<file path="src/rtl/ps2_scan_receiver.sv">
// PS/2 keyboard scan-code receiver.
// Synchronises the raw PS/2 clock/data lines, deframes 11-bit frames
// (start, 8 data LSB-first, odd parity, stop), resolves the E0/F0 prefixes
// and emits one strobe per completed key event.
module ps2_scan_receiver #(
  parameter int TIMEOUT_CYCLES = 5000,
  parameter int SYNC_STAGES    = 2
) (
  input  logic       clock,
  input  logic       rst_n,
  input  logic       ps2_clk,
  input  logic       ps2_data,
  output logic [7:0] code,
  output logic       is_break,
  output logic       is_ext,
  output logic       code_valid,
  output logic       frame_err
);

  localparam int TCW = (TIMEOUT_CYCLES > 2) ? $clog2(TIMEOUT_CYCLES) : 1;
  localparam logic [TCW-1:0] TIMEOUT_LAST = TCW'(TIMEOUT_CYCLES - 1);

  typedef enum logic [1:0] {
    IDLE   = 2'd0,
    DATA   = 2'd1,
    PARITY = 2'd2,
    STOP   = 2'd3
  } state_t;

  // Synchroniser chains; both reset to 1 so the bus looks idle.
  logic [SYNC_STAGES-1:0] clk_sync;
  logic [SYNC_STAGES-1:0] data_sync;
  logic                   clk_prev;
  logic                   clk_s;
  logic                   data_s;
  logic                   fall;

  state_t         state_q, state_d;
  logic [2:0]     bit_cnt_q;
  logic [7:0]     shift_q;
  logic           parity_err_q;
  logic [TCW-1:0] tcnt_q;
  logic           ext_q;
  logic           brk_q;

  // Control decoded from the current state and the sampled bus.
  logic timeout;
  logic shift_en;
  logic parity_load;
  logic err_evt;
  logic emit_evt;
  logic set_ext;
  logic set_brk;
  logic clr_flags;

  assign clk_s  = clk_sync[SYNC_STAGES-1];
  assign data_s = data_sync[SYNC_STAGES-1];
  assign fall   = clk_prev & ~clk_s;

  // Input synchronisers plus the delayed clock copy used for edge detection.
  // NOTE: sequential state always uses non-blocking assignments so every
  // flop samples the pre-edge values of the others, regardless of order.
  always_ff @(posedge clock or negedge rst_n) begin
    if (!rst_n) begin
      clk_sync  <= '1;
      data_sync <= '1;
      clk_prev  <= 1'b1;
    end else begin
      clk_sync  <= {clk_sync[SYNC_STAGES-2:0], ps2_clk};
      data_sync <= {data_sync[SYNC_STAGES-2:0], ps2_data};
      clk_prev  <= clk_s;
    end
  end

  // FSM state register.
  always_ff @(posedge clock or negedge rst_n) begin
    if (!rst_n) state_q <= IDLE;
    else        state_q <= state_d;
  end

  // Next-state and control decode; timeout has priority over a falling edge.
  // NOTE: every output of this block gets a default first, so no path can
  // leave a signal unassigned and infer a latch.
  always_comb begin
    state_d     = state_q;
    timeout     = 1'b0;
    shift_en    = 1'b0;
    parity_load = 1'b0;
    err_evt     = 1'b0;
    emit_evt    = 1'b0;
    set_ext     = 1'b0;
    set_brk     = 1'b0;
    clr_flags   = 1'b0;

    if (state_q != IDLE && tcnt_q == TIMEOUT_LAST) begin
      timeout   = 1'b1;
      state_d   = IDLE;
      err_evt   = 1'b1;
      clr_flags = 1'b1;
    end else if (fall) begin
      unique case (state_q)
        IDLE: begin
          if (!data_s) state_d = DATA;
        end
        DATA: begin
          shift_en = 1'b1;
          if (bit_cnt_q == 3'd7) state_d = PARITY;
        end
        PARITY: begin
          parity_load = 1'b1;
          state_d     = STOP;
        end
        STOP: begin
          state_d = IDLE;
          if (parity_err_q || !data_s) begin
            err_evt   = 1'b1;
            clr_flags = 1'b1;
          end else if (shift_q == 8'hE0) begin
            set_ext = 1'b1;
          end else if (shift_q == 8'hF0) begin
            set_brk = 1'b1;
          end else begin
            emit_evt  = 1'b1;
            clr_flags = 1'b1;
          end
        end
        default: state_d = IDLE;
      endcase
    end
  end

  // Frame datapath: bit counter, shift register and parity check.
  // NOTE: the shift register is a plain register, not a memory, so it is
  // reset along with the rest of the frame state.
  always_ff @(posedge clock or negedge rst_n) begin
    if (!rst_n) begin
      bit_cnt_q    <= 3'd0;
      shift_q      <= 8'h00;
      parity_err_q <= 1'b0;
    end else begin
      if (state_q == IDLE)  bit_cnt_q <= 3'd0;
      else if (shift_en)    bit_cnt_q <= bit_cnt_q + 3'd1;
      if (shift_en)         shift_q   <= {data_s, shift_q[7:1]};
      // Odd parity: data bits XOR parity bit must be 1.
      if (parity_load)      parity_err_q <= ~(^shift_q ^ data_s);
    end
  end

  // Timeout counter: held at 0 in IDLE, restarted by every falling edge.
  always_ff @(posedge clock or negedge rst_n) begin
    if (!rst_n)                              tcnt_q <= '0;
    else if (state_q == IDLE || fall || timeout) tcnt_q <= '0;
    else                                     tcnt_q <= tcnt_q + 1'b1;
  end

  // Prefix flags accumulate across prefix frames until an event or error.
  always_ff @(posedge clock or negedge rst_n) begin
    if (!rst_n) begin
      ext_q <= 1'b0;
      brk_q <= 1'b0;
    end else if (clr_flags) begin
      ext_q <= 1'b0;
      brk_q <= 1'b0;
    end else begin
      if (set_ext) ext_q <= 1'b1;
      if (set_brk) brk_q <= 1'b1;
    end
  end

  // Registered outputs: strobes one cycle after the stop-bit edge.
  always_ff @(posedge clock or negedge rst_n) begin
    if (!rst_n) begin
      code       <= 8'h00;
      is_break   <= 1'b0;
      is_ext     <= 1'b0;
      code_valid <= 1'b0;
      frame_err  <= 1'b0;
    end else begin
      code_valid <= emit_evt;
      frame_err  <= err_evt;
      if (emit_evt) begin
        code     <= shift_q;
        is_break <= brk_q;
        is_ext   <= ext_q;
      end
    end
  end

endmodule

</file>
<file path="config.mk">
export PLATFORM = asap7
export DESIGN_NAME = ps2_scan_receiver
export DESIGN_NICKNAME = d
export VERILOG_FILES = /design/src/rtl/ps2_scan_receiver.sv
export SDC_FILE = /design/constraint.sdc
export NUM_CORES = 1
export LEC_CHECK = 0
export ABC_AREA = 1
export BUFFER_PORTS_ARGS = -buffer_cell BUFx2_ASAP7_75t_R
export CORE_MARGIN = 0.75
export CORE_UTILIZATION = 30
export CORNER = WC
export DETAILED_ROUTE_END_ITERATION = 6
export HOLD_SLACK_MARGIN = 3.0
export PLACE_DENSITY = 0.49
export SYNTH_ARGS = -nofsm -noshare
export SYNTH_HDL_FRONTEND = slang
export SYNTH_SLANG_ARGS = --single-unit
</file>
<file path="constraint.sdc">
# times in ps, capacitances in fF
create_clock -name clock -period 465 [get_ports clock]
set_input_delay 0 -clock clock [delete_from_list [all_inputs] [get_ports clock]]
set_output_delay 0 -clock clock [all_outputs]
set_load 1 [all_outputs]
</file>
Word level (Yosys, flattened, before mapping):

Index checks and enable logic that the tools add are counted.

* bits in registers: 46
* bits in latches: 0
* bits in writable memories: 0
* bits in read-only memories: 0
* output and inout bits: 12
* word-level logic and storage cells: 87
* memories kept: 0

* add/subtract/negate cells: 2
* multiply operators: 0
* divide/modulo/power cells: 0
* magnitude comparators: 0
* equality and inequality tests: 9
* shift operators: 0
* multiplexer cells: 44
* bitwise gates (word level): 4
* reductions and logical operators: 13

Operators with widths (count)
* $mux W1: 36
* $eq A8 B8 Y1 const B: 2
* $add A13 B1 Y13 const B: 1
* $eq A13 B13 Y1 const B: 1
* $mux W13: 1
* $reduce_bool A2 Y1: 5
* $mux W2: 4
* $pmux W2 S4: 1
* $reduce_xor A8 Y1: 1
* $mux W3: 2
* $ne A3 B3 Y1 const B: 2
* $eq A2 B2 Y1 const B: 2
* $add A3 B1 Y3 const B: 1
* $eq A3 B3 Y1 const B: 1
* $logic_or A1 B1 Y1: 3
* $reduce_and A3 Y1: 1
* $eq A2 B1 Y1 const B: 1
* $logic_not A2 Y1: 1
* $not A1 Y1: 2
* $and A1 B1 Y1: 1
* $logic_and A1 B1 Y1: 1
* $logic_not A1 Y1: 1
* $xor A1 B1 Y1: 1

Longest topological paths before layout:

Gate-level depths: netlist of run 1.

* depth in word-level cells: 9
* gate-level depth with buffers: 10
* gate-level depth less buffers: 9

Worst setup path before layout of run 1:

Ideal clock, no wire load.

* kind: reg2reg
* from: register tcnt_q[4]
* to: register code[4]
* arrival: 364.1 ps
* data required time: 429.3 ps
* path slack: 65.2 ps
* stages on the path, launching flop included: 9
* path buffers: 1
* path through: DFFASRHQNx1 > NAND3x2 > NOR2x2 > NAND2x1 > NOR2x2 > NOR2x2 > BUFx12f > NAND2x2 > NAND2x2

* cells in the longest elaborated chain, start to end: 3

Ends and longest elaborated chain
* start: declaration: RTL line 42 `logic [TCW-1:0] tcnt_q;`
* start signal: assignment: RTL line 153 `else tcnt_q <= tcnt_q + 1'b1;`
* $eq A13 B13 Y1: RTL line 95 `if (state_q != IDLE && tcnt_q == TIMEOUT_LAST) begin`
* $logic_and A1 B1 Y1: RTL line 95
* $mux W1: RTL line 95
* net emit_evt: RTL line 51 `logic emit_evt;`
* end signal: assignment: RTL line 182 `code <= shift_q;`
* end: declaration: RTL line 13 `output logic [7:0] code,`

The timed path passes the listed nets, and every way through them passes these cells.
A chain may end at the register's enable or synchronous reset.

Final worst setup path of run 1:

* from: register tcnt_q[10]
* to: register ext_q

* cells in the longest elaborated chain, start to end: 4
* elaborated cells on any way between the ends: 6
* classes of those cells: eq/ne: 1; mux: 3; reduce/logical: 2

Ends and longest elaborated chain
* $eq A13 B13 Y1 (*): RTL line 95
* $logic_and A1 B1 Y1 (*): RTL line 95
* $mux W1: RTL line 95
* $mux W1 or $reduce_bool A2 Y1 (tied branches)
* end signal: assignment: RTL line 159 `ext_q <= 1'b0;`
* end signal: assignment: RTL line 162 `ext_q <= 1'b0;`
* end signal: assignment: RTL line 165 `if (set_ext) ext_q <= 1'b1;`
* end: declaration: RTL line 43 `logic ext_q;`

Mark *: on every way between the ends. The rest lies on a longest branch, timed or not.

==> results.toml, run 1 <==
[run_status]
outcome = "completed"

[min_path]
min_path_type = "input port to async pin"

[clock_tree]
clock_latency_ps = 84
post-cts-setup-buffers = 0
clock_sinks = 46
h-tree-depth = 2
clk_pin_slew_ps = 41
post_cts_resized = 0
tritoncts = "done"
clockRootBuffer = "BUFx4"
clockBufferDepth = 2
numCtsBuffers = 5

[die]
core_area_um2 = 132
core.rowCount = 42
ios = 16
dieArea_um2 = 173
die_w_um = 13.2
start_util_pct = 31.0
chipHeight_um = 13.2

[synthesis]
ys.flop_type = "DFFASRHQNx1"
async_flop_share_pct = 100
synthCells = 276
synth_area_um2 = 40.8
seq_area_frac_synth_pct = 42.8
ys_types = 25
yosys.area.top_type = "DFFASRHQNx1"
syn_area_per_cell_um2 = 0.148
synthTopCellsByArea = "DFFASRHQNx1 (43%), NAND2x2 (8.9%), NOR2x1 (8.6%)"
ys_ff_latch = 46
synth_warnings = 1
yosysMostFrequentCell = "DFFASRHQNx1"
ys_top_cells_by_count = "DFFASRHQNx1 (46), INVx1 (42), NOR2x1 (40), NAND2x2 (25), OAI21x1 (21)"
synth_top_area_share_pct = 42.8

[placed_design]
hpwl_um = 474
gp_congestion = 0.496
pre_cts_slack_ps = 34.2
port_buffers = 15

[layout]
layout-drive-gt1-share_pct = 31.9
syn2layout_area_growth_pct = 18.7
nNetsFinal = 367
utilization_pct = 36.8
nFillCells = 669
antenna_cells = 0

[critical_path]
path_delay_family = "simple AND/OR/NAND/NOR gates"
r2r_cells = 8
cp-start-kind = "flip-flop"
cp_max_fo = 11
cp_slowest_cell = "DFFASRHQNx1"
path_class = "flip-flop to flip-flop"
worst_setup_path_end_kind = "flip-flop"
critical_path_arrival_ps = 489
slowest_delay_ps = 126
path_cells = "NAND3x2 -> NOR2x2 -> NAND2x1 -> NOR2x2 -> BUFx3 -> NOR2x1 -> NAND2x1 -> NOR2x1"
cp.depth = 8
crit_required_ps = 523
worst-path-buf-inv = 1

[drt]
drtIter0Drc = 24
vias = 2355
routed-wl-m3_um = 321
dr_wl_m4_um = 29
postRouteAntennaNets = 0
viasPerCell = 5.26
dr.pass1.iters = 2
wl_per_cell_um = 1.39
drc = 0
drt_wl_total_um = 623
drt-m2-wl_um = 261

[sta]
setup_slack_ps = 33.6
setup_viol_count_final = 0
relSlewSlack_pct = 46.1
period_share_pct = 92.8
clock.fmax_mhz = 2320
min_period_ps = 431
fin_skew_ps = 5.59
rsz0062_at_grt = "no"
timing.setup.tns_ps = 0
maxSlewViolCount = 0
tightest_slew_ps = 172
hold_violations = 0
hold_ws_ps = 9.56

[global_routing]
grt_pass1_wl_mm = 1.09
overflow = 0
grtUsageTotal_pct = 4.92
grt_max_degree = 25
grt_pass1_vias = 2332

[power_and_ir_drop]
irDropWorstVdd_v = 0.00157
p_leak_uw = 0.477
power_density_nw_per_um2 = 6270

[run]
drv_cap = 0
## final cells by class
class	count	area (µm²)	share of cell area [%]
multi-input combinational	179	20.5	42.3
sequential	46	17.4	36.0
timing repair buffer	40	3.02	6.24
tap	84	2.45	5.06
inverter	45	2.01	4.16
tie	46	2.01	4.16
clock buffer	7	0.919	1.90
clock inverter	1	0.0729	0.151
## tightest hold or removal path, cell delays in order
cell   delay [ps]
BUFx2          19
BUFx2          22
BUFx2          23
BUFx2          28
BUFx3          52
## report_power, final
group | leakage, µW | internal [µW] | switching, µW
logic | 0.369 | 60.1 | 83.1
registers | 0.0903 | 84.6 | 14.9
clock network | 0.0178 | 30.0 | 30.4
## cells by family (layout without fill, tap and decap cells)
group,count (synthesis),count (layout),synth area share (%)
AOI/OAI and AO/OA,46,46,12.3
DFF,46,46,42.8
other,1,46,0.107
buffers and inverters,50,93,6.94
xor gates and xnor gates,13,13,5.11
and+or+nand+nor,120,120,32.8
## placed cells by master, fill, tap and decap left out, types with 3 or more instances in the layout
| master | count |
|---|---|
| XOR2x2 | 8 |
| AND2x2 | 13 |
| DFFASRHQNx1 | 46 |
| TIEHIx1 | 46 |
| AND3x1 | 6 |
| BUFx4 | 5 |
| NOR2x1 | 40 |
| BUFx2 | 37 |
| INVx1 | 42 |
| AOI21x1 | 10 |
| NAND2x1 | 16 |
| AO21x1 | 10 |
| OA21x2 | 5 |
| XNOR2x2 | 5 |
| NAND2x2 | 25 |
| INVx2 | 3 |
| NOR3x1 | 4 |
| OAI21x1 | 21 |
| NAND3x1 | 5 |
| NOR2x2 | 6 |
## path summary, 6_finish.rpt
kind	from	end	slack (ps)
max in group asynchronous	rst_n	tcnt_q[8]$_DFF_PN0_	378
worst min-delay path	rst_n	parity_err_q$_DFFE_PN0P_	10
worst max-delay path	tcnt_q[10]$_DFF_PN0_	ext_q$_DFFE_PN0P_	34
min in group clock	ps2_clk	clk_sync[0]$_DFF_PN1_	17
worst max register to register	tcnt_q[10]$_DFF_PN0_	ext_q$_DFFE_PN0P_	34
worst min register to register	clk_sync[0]$_DFF_PN1_	clk_sync[1]$_DFF_PN1_	67
## repair_timing
action | in CTS | in global routing
hold buffers | 13 | 0
endpoints found under the setup margin | 0 | 0
hold endpoints to repair | 31 | 0
## per-layer routing
metal  track usage, %  part of all wire, %
M5               1.12                  1.6
M2               10.9                   42
M3               10.3                   52
M4               1.60                  4.7
M6                  0                    0
M7                  0                    0
## stage by stage
stage	cells	total power (µW)	cell area [µm²]
2_1_floorplan	321	226	42.7
3_5_place_dp	427	246	46.5
4_1_cts	448	308	48.4
3_3_place_gp	427	245	46.5
6_report	448	304	48.4
5_1_grt	448	320	48.4
## state kept, by name, summed over array words and instances (netlist names), 2 cells and up
name / count
clk_sync: 2
tcnt_q: 13
bit_cnt_q: 3
shift_q: 8
data_sync: 2
state_q: 2
code: 8
No activity file was read; power rests on OpenSTA's default activity.
==> run 2, diff against run 1 <==
--- a/config.mk
+++ b/config.mk
@@ -7,11 +7,12 @@
 export LEC_CHECK = 0
 export ABC_AREA = 1
 export BUFFER_PORTS_ARGS = -buffer_cell BUFx2_ASAP7_75t_R
-export CORE_MARGIN = 0.75
+export CORE_MARGIN = 1
 export CORE_UTILIZATION = 30
 export CORNER = WC
 export DETAILED_ROUTE_END_ITERATION = 6
 export HOLD_SLACK_MARGIN = 3.0
+export MAX_ROUTING_LAYER = M5
 export PLACE_DENSITY = 0.49
 export SYNTH_ARGS = -nofsm -noshare
 export SYNTH_HDL_FRONTEND = slang
==> run 2 against run 1 <==
- critical path type unchanged
- clock skew rose by 1.4 ps
- largest cell class unchanged
- register-to-register slack got worse by 4 ps
- global-route usage rose by 1.1 points
- sequential power shrank 0.9%
- utilization fell by 0.078 points
- cell count unchanged
- die area grew 7.7%
==> results.toml, run 2 (synthesis gave the netlist of run 1 again) <==
[global_routing]
overflow = 0
grt_pass1_vias = 2306
grt_pass1_wl_mm = 1.06
grt_max_degree = 30
grtUsageTotal_pct = 5.97

[critical_path]
path_cells = "INVx1 -> NOR2x1 -> NAND2x2 -> NOR2x2 -> INVx2 -> NOR2x2 -> NOR2x2 -> BUFx2 -> NAND2x2 -> NAND2x2"
critical_path_arrival_ps = 493
worstReg2RegEnd = "code[4]$_DFFE_PN0P_"
crit_required_ps = 523
r2r_cells = 10
cp-start-kind = "flip-flop"
worst_setup_path_end_kind = "flip-flop"
cp_max_fo = 5
ff2ff_setup_slack_ps = 30
cp_slowest_cell = "DFFASRHQNx1"
path_class = "flip-flop to flip-flop"
slowest_delay_ps = 118
r2r-start = "tcnt_q[3]$_DFF_PN0_"

[clock_tree]
h-tree-depth = 2
tritoncts = "done"
clock_sinks = 46
clock_latency_ps = 86
clockBufferDepth = 2
clockRootBuffer = "BUFx4"
numCtsBuffers = 5
clk_pin_slew_ps = 41
post-cts-setup-buffers = 0

[power_and_ir_drop]
power_density_nw_per_um2 = 6200
irDropWorstVdd_v = 0.00137
p_leak_uw = 0.475

[die]
core_area_um2 = 132
start_util_pct = 31.0
ios = 16
core.rowCount = 42
chipHeight_um = 13.7
dieArea_um2 = 187
die_w_um = 13.7

[min_path]
whs_path_depth = 5
holdPathEnd = "data_sync[0]$_DFF_PN1_"
hold_start = "ps2_data"
min_path_type = "input port to flip-flop"

[drt]
postRouteAntennaNets = 0
wl_per_cell_um = 1.38
viasPerCell = 5.12
dr.pass1.iters = 3
vias = 2295
drtIter0Drc = 50
drt_wl_total_um = 617
drc = 0

[placed_design]
pre_cts_slack_ps = 32.6
dpl-instance-area_um2 = 46.5
hpwl_um = 486
gp_congestion = 0.551
port_buffers = 15

[layout]
nFillCells = 681
largest_register_ffs = 13
largest_registers = "tcnt_q x13, code x8, shift_q x8"
antenna_cells = 0
nNetsFinal = 367
postLayoutCellArea_um2 = 48.3
syn2layout_area_growth_pct = 18.4
seq_area_um2 = 17.4
layout_common_cells = "DFFASRHQNx1 (46), TIEHIx1 (46), INVx1 (42), NOR2x1 (40), BUFx2 (38)"
layout-drive-gt1-share_pct = 31.9
multiInputGateArea_um2 = 20.5
top_register = "tcnt_q"

[sta]
clock.fmax_mhz = 2300
hold_ws_ps = 14.6
rsz0062_at_grt = "no"
hold_violations = 0
min_period_ps = 435
period_share_pct = 93.6
maxSlewViolCount = 0
fin_skew_ps = 6.98
relSlewSlack_pct = 50.7
tightest_slew_ps = 158
setup_slack_ps = 29.7
timing.setup.tns_ps = 0
setup_viol_count_final = 0

[run]
drv_cap = 0

[run_status]
outcome = "completed"
run 2: layout make-up:
class / instances / share of cell area (%)
multi-input combinational: 179 / 42.4
clock inverter: 2 / 0.393
tie: 46 / 4.17
clock buffer: 6 / 1.48
sequential: 46 / 36.1
timing repair buffer: 40 / 6.22
inverter: 45 / 4.17
tap: 84 / 5.07
run 2: through the flow:
stage,instances,total power [µW],utilization (%)
floorplan,321,226,-
CTS,448,305,36.7
finish,448,299,36.7
detailed placement,428,246,35.3
global route,448,315,36.7
global placement,428,246,35.3
run 2: power breakdown:
group,switching [µW],internal (µW)
Combinational,83.7,60.3
Clock,32.0,24.3
Sequential,14.1,84.6
run 2: routing by layer:
metal	track usage, %	vias to the layer above	wire (µm)
M7	-	-	0
M6	-	0	0
M2	9.30	1261	248
M4	1.57	15	28
M3	10.0	51	327
M5	1.34	0	12
M1	-	968	-
run 2: worst max-delay path, delay by kind of cell, from the launching register on:
kind / cells / cell delay (ps)
and+or+nand+nor: 7 / 188
DFF: 1 / 118
buffers and inverters: 3 / 100
run 2: worst max-delay path by stage:
stage / to / from / slack [ps]
detailed placement: code[4]$_DFFE_PN0P_ / tcnt_q[5]$_DFF_PN0_ / 33
global route: code[4]$_DFFE_PN0P_ / tcnt_q[3]$_DFF_PN0_ / 8
global placement: bit_cnt_q[1]$_DFFE_PN0P_ / tcnt_q[3]$_DFF_PN0_ / 36
floorplan: code[4]$_DFFE_PN0P_ / tcnt_q[4]$_DFF_PN0_ / 65
finish: code[4]$_DFFE_PN0P_ / tcnt_q[3]$_DFF_PN0_ / 30
CTS: code[4]$_DFFE_PN0P_ / tcnt_q[5]$_DFF_PN0_ / 29
run 2: what timing repair did:
action	in CTS	in global routing
hold buffers	12	0
resized for setup	0	0
hold endpoints to repair	19	0
==> run 3, diff against run 2 <==
--- a/config.mk
+++ b/config.mk
@@ -5,7 +5,6 @@
 export SDC_FILE = /design/constraint.sdc
 export NUM_CORES = 1
 export LEC_CHECK = 0
-export ABC_AREA = 1
 export BUFFER_PORTS_ARGS = -buffer_cell BUFx2_ASAP7_75t_R
 export CORE_MARGIN = 1
 export CORE_UTILIZATION = 30
==> run 3 against run 2 <==
- combinational power up 3%
- critical path depth down 4
- critical path type unchanged
- synthesized cell count down 22%
- largest cell class is now flip-flops and latches
- critical endpoint is now shift_q[4]$_DFFE_PN0P_
- clock skew up 1.8 ps
==> results.toml, run 3 <==
[run_status]
outcome = "completed"

[layout]
syn2layout_area_growth_pct = 24.3
top_register = "tcnt_q"
largest_registers = "tcnt_q x13, code x8, shift_q x8"
nNetsFinal = 311
instances_no_fill = 384
antenna_cells = 0
layout-drive-gt1-share_pct = 30.2
nFillCells = 551
layout_common_cells = "BUFx2 (53), DFFASRHQNx1 (46), TIEHIx1 (46), INVx1 (31), AND3x1 (25)"
largest_register_ffs = 13
final_common_cell = "BUFx2"

[clock_tree]
clk_pin_slew_ps = 60
numCtsBuffers = 5
clockRootBuffer = "BUFx2"
clock_sinks = 46
tritoncts = "done"
clockBufferDepth = 2
clock_latency_ps = 83
h-tree-depth = 2

[synthesis]
yosys.area.top_type = "DFFASRHQNx1"
synth_area_um2 = 32.7
ys_types = 29
ys.flop_type = "DFFASRHQNx1"
synthCells = 214
synth_top_area_share_pct = 53.4
ys_top_cells_by_count = "DFFASRHQNx1 (46), INVx1 (31), AND3x1 (25), NAND2x1 (16), OA21x2 (14)"
synth_warnings = 1
synthTopCellsByArea = "DFFASRHQNx1 (53%), AND3x1 (6.7%), OA21x2 (4.4%)"
yosysMostFrequentCell = "DFFASRHQNx1"
ys_ff_latch = 46
syn_area_per_cell_um2 = 0.153
async_flop_share_pct = 100
seq_area_frac_synth_pct = 53.4

[run]
drv_cap = 0

[min_path]
min_path_type = "input port to flip-flop"
whs_path_depth = 5
holdPathEnd = "data_sync[0]$_DFF_PN1_"
hold_start = "ps2_data"

[drt]
drc = 0
viasPerCell = 5.56
vias = 2136
drt_wl_total_um = 534
postRouteAntennaNets = 0
wl_per_cell_um = 1.39
drtIter0Drc = 54
dr.pass1.iters = 4

[placed_design]
port_buffers = 15
dp_cells = 361
hpwl_um = 389
gp_congestion = 0.546

[sta]
hold_violations = 0
min_period_ps = 448
tightest_slew_ps = 209
setup_viol_count_final = 0
fin_skew_ps = 8.79
relSlewSlack_pct = 34.7
rsz0062_at_grt = "no"
maxSlewViolCount = 0
period_share_pct = 96.4
timing.setup.tns_ps = 0
clock.fmax_mhz = 2230

[power_and_ir_drop]
p_leak_uw = 0.377
power_density_nw_per_um2 = 8250
irDropWorstVdd_v = 0.00295

[global_routing]
grt_pass1_vias = 1933
overflow = 0
grt_pass1_wl_um = 869
grtUsageTotal_pct = 5.73
grt_max_degree = 31

[critical_path]
worst_setup_path_end_kind = "flip-flop"
r2r-start = "tcnt_q[9]$_DFF_PN0_"
r2r_cells = 6
critical_path_arrival_ps = 505
cp_max_fo = 9
cp-start-kind = "flip-flop"
crit_required_ps = 522
worstReg2RegEnd = "shift_q[4]$_DFFE_PN0P_"
ff2ff_setup_slack_ps = 17
path_class = "flip-flop to flip-flop"

[die]
ios = 16
dieArea_um2 = 155
core.rowCount = 38
die_w_um = 12.4
core_area_um2 = 106
start_util_pct = 30.7
chipHeight_um = 12.4
==> run 3: report_power, final <==
group / internal [µW] / leakage (µW) / switching, µW / total, µW
sequential: 116 / 0.104 / 20.0 / 136
combinational: 86.2 / 0.260 / 61.2 / 148
clock: 23.0 / 0.0132 / 27.9 / 50.9
total: 226 / 0.377 / 109 / 335
==> run 3: layer usage <==
metal | vias up | share of wire (%) | wire [µm] | track usage [%]
M3 | 63 | 51 | 270 | 9.15
M6 | 0 | 0 | 0 | -
M2 | 1223 | 42 | 224 | 9.53
M7 | - | 0 | 0 | -
M1 | 841 | - | - | -
M4 | 9 | 5.8 | 31 | 1.58
M5 | 0 | 1.3 | 7 | 1.14
==> run 3: timing repair <==
| action | 4_1_cts | 5_1_grt |
|---|---|---|
| setup buffers | 0 | 2 |
| resized for setup | 0 | 0 |
| endpoints found under the hold margin | 32 | 0 |
| hold buffers | 13 | 0 |
| setup endpoints to repair | 0 | 4 |
==> run 3: layout make-up <==
type                            instances  area (µm²)  area share (%)
Clock buffer                            8       0.816            2.01
Inverter                               31        1.36            3.34
Timing Repair Buffer                   49        3.66            9.01
Tap cell                               76        2.22            5.46
Tie cell                               46        2.01            4.96
Sequential cell                        46        17.4            42.9
Multi-Input combinational cell        128        13.1            32.3
==> run 3: worst max-delay path, cell delays in order (launching register included) <==
cell and delay, ps:
DFFASRHQNx1 109, OR3x1 54, OR4x1 69, OR3x1 63
BUFx2 55, NAND2x2 34, OA21x2 38
==> run 3: worst max-delay path by stage <==
stage | startpoint | endpoint | cells past startpoint
finish | tcnt_q[9]$_DFF_PN0_ | shift_q[4]$_DFFE_PN0P_ | 6
global route | tcnt_q[9]$_DFF_PN0_ | shift_q[5]$_DFFE_PN0P_ | 6
floorplan | tcnt_q[7]$_DFF_PN0_ | code[4]$_DFFE_PN0P_ | 7
detailed placement | tcnt_q[9]$_DFF_PN0_ | shift_q[4]$_DFFE_PN0P_ | 6
CTS | tcnt_q[9]$_DFF_PN0_ | shift_q[6]$_DFFE_PN0P_ | 6
global placement | tcnt_q[9]$_DFF_PN0_ | shift_q[4]$_DFFE_PN0P_ | 6
==> run 3: logic make-up (layout without fill, tap and decap cells) <==
| group | count (synthesis) | after routing | synth area share, % |
|---|---|---|---|
| AO/OA/AOI/OAI | 43 | 43 | 13.9 |
| flip-flops | 46 | 46 | 53.4 |
| buffers and inverters | 39 | 88 | 6.38 |
| AND/OR/NAND/NOR | 75 | 75 | 21.2 |
| other | 1 | 46 | 0.134 |
| XOR/XNOR | 10 | 10 | 4.95 |
==> run 3: stage by stage <==
stage	hold slack (ps)	cell area [µm²]	utilization, %	total power [µW]	setup WS [ps]
2_1_floorplan	-42.8	34.6	-	258	24.1
3_3_place_gp	6.94	38.7	36.4	285	16.4
3_5_place_dp	6.90	38.7	36.4	285	10.1
4_1_cts	5.58	40.5	38.0	337	1.07
5_1_grt	3.40	40.6	38.2	349	2.53
6_report	11.6	40.6	38.2	335	16.8
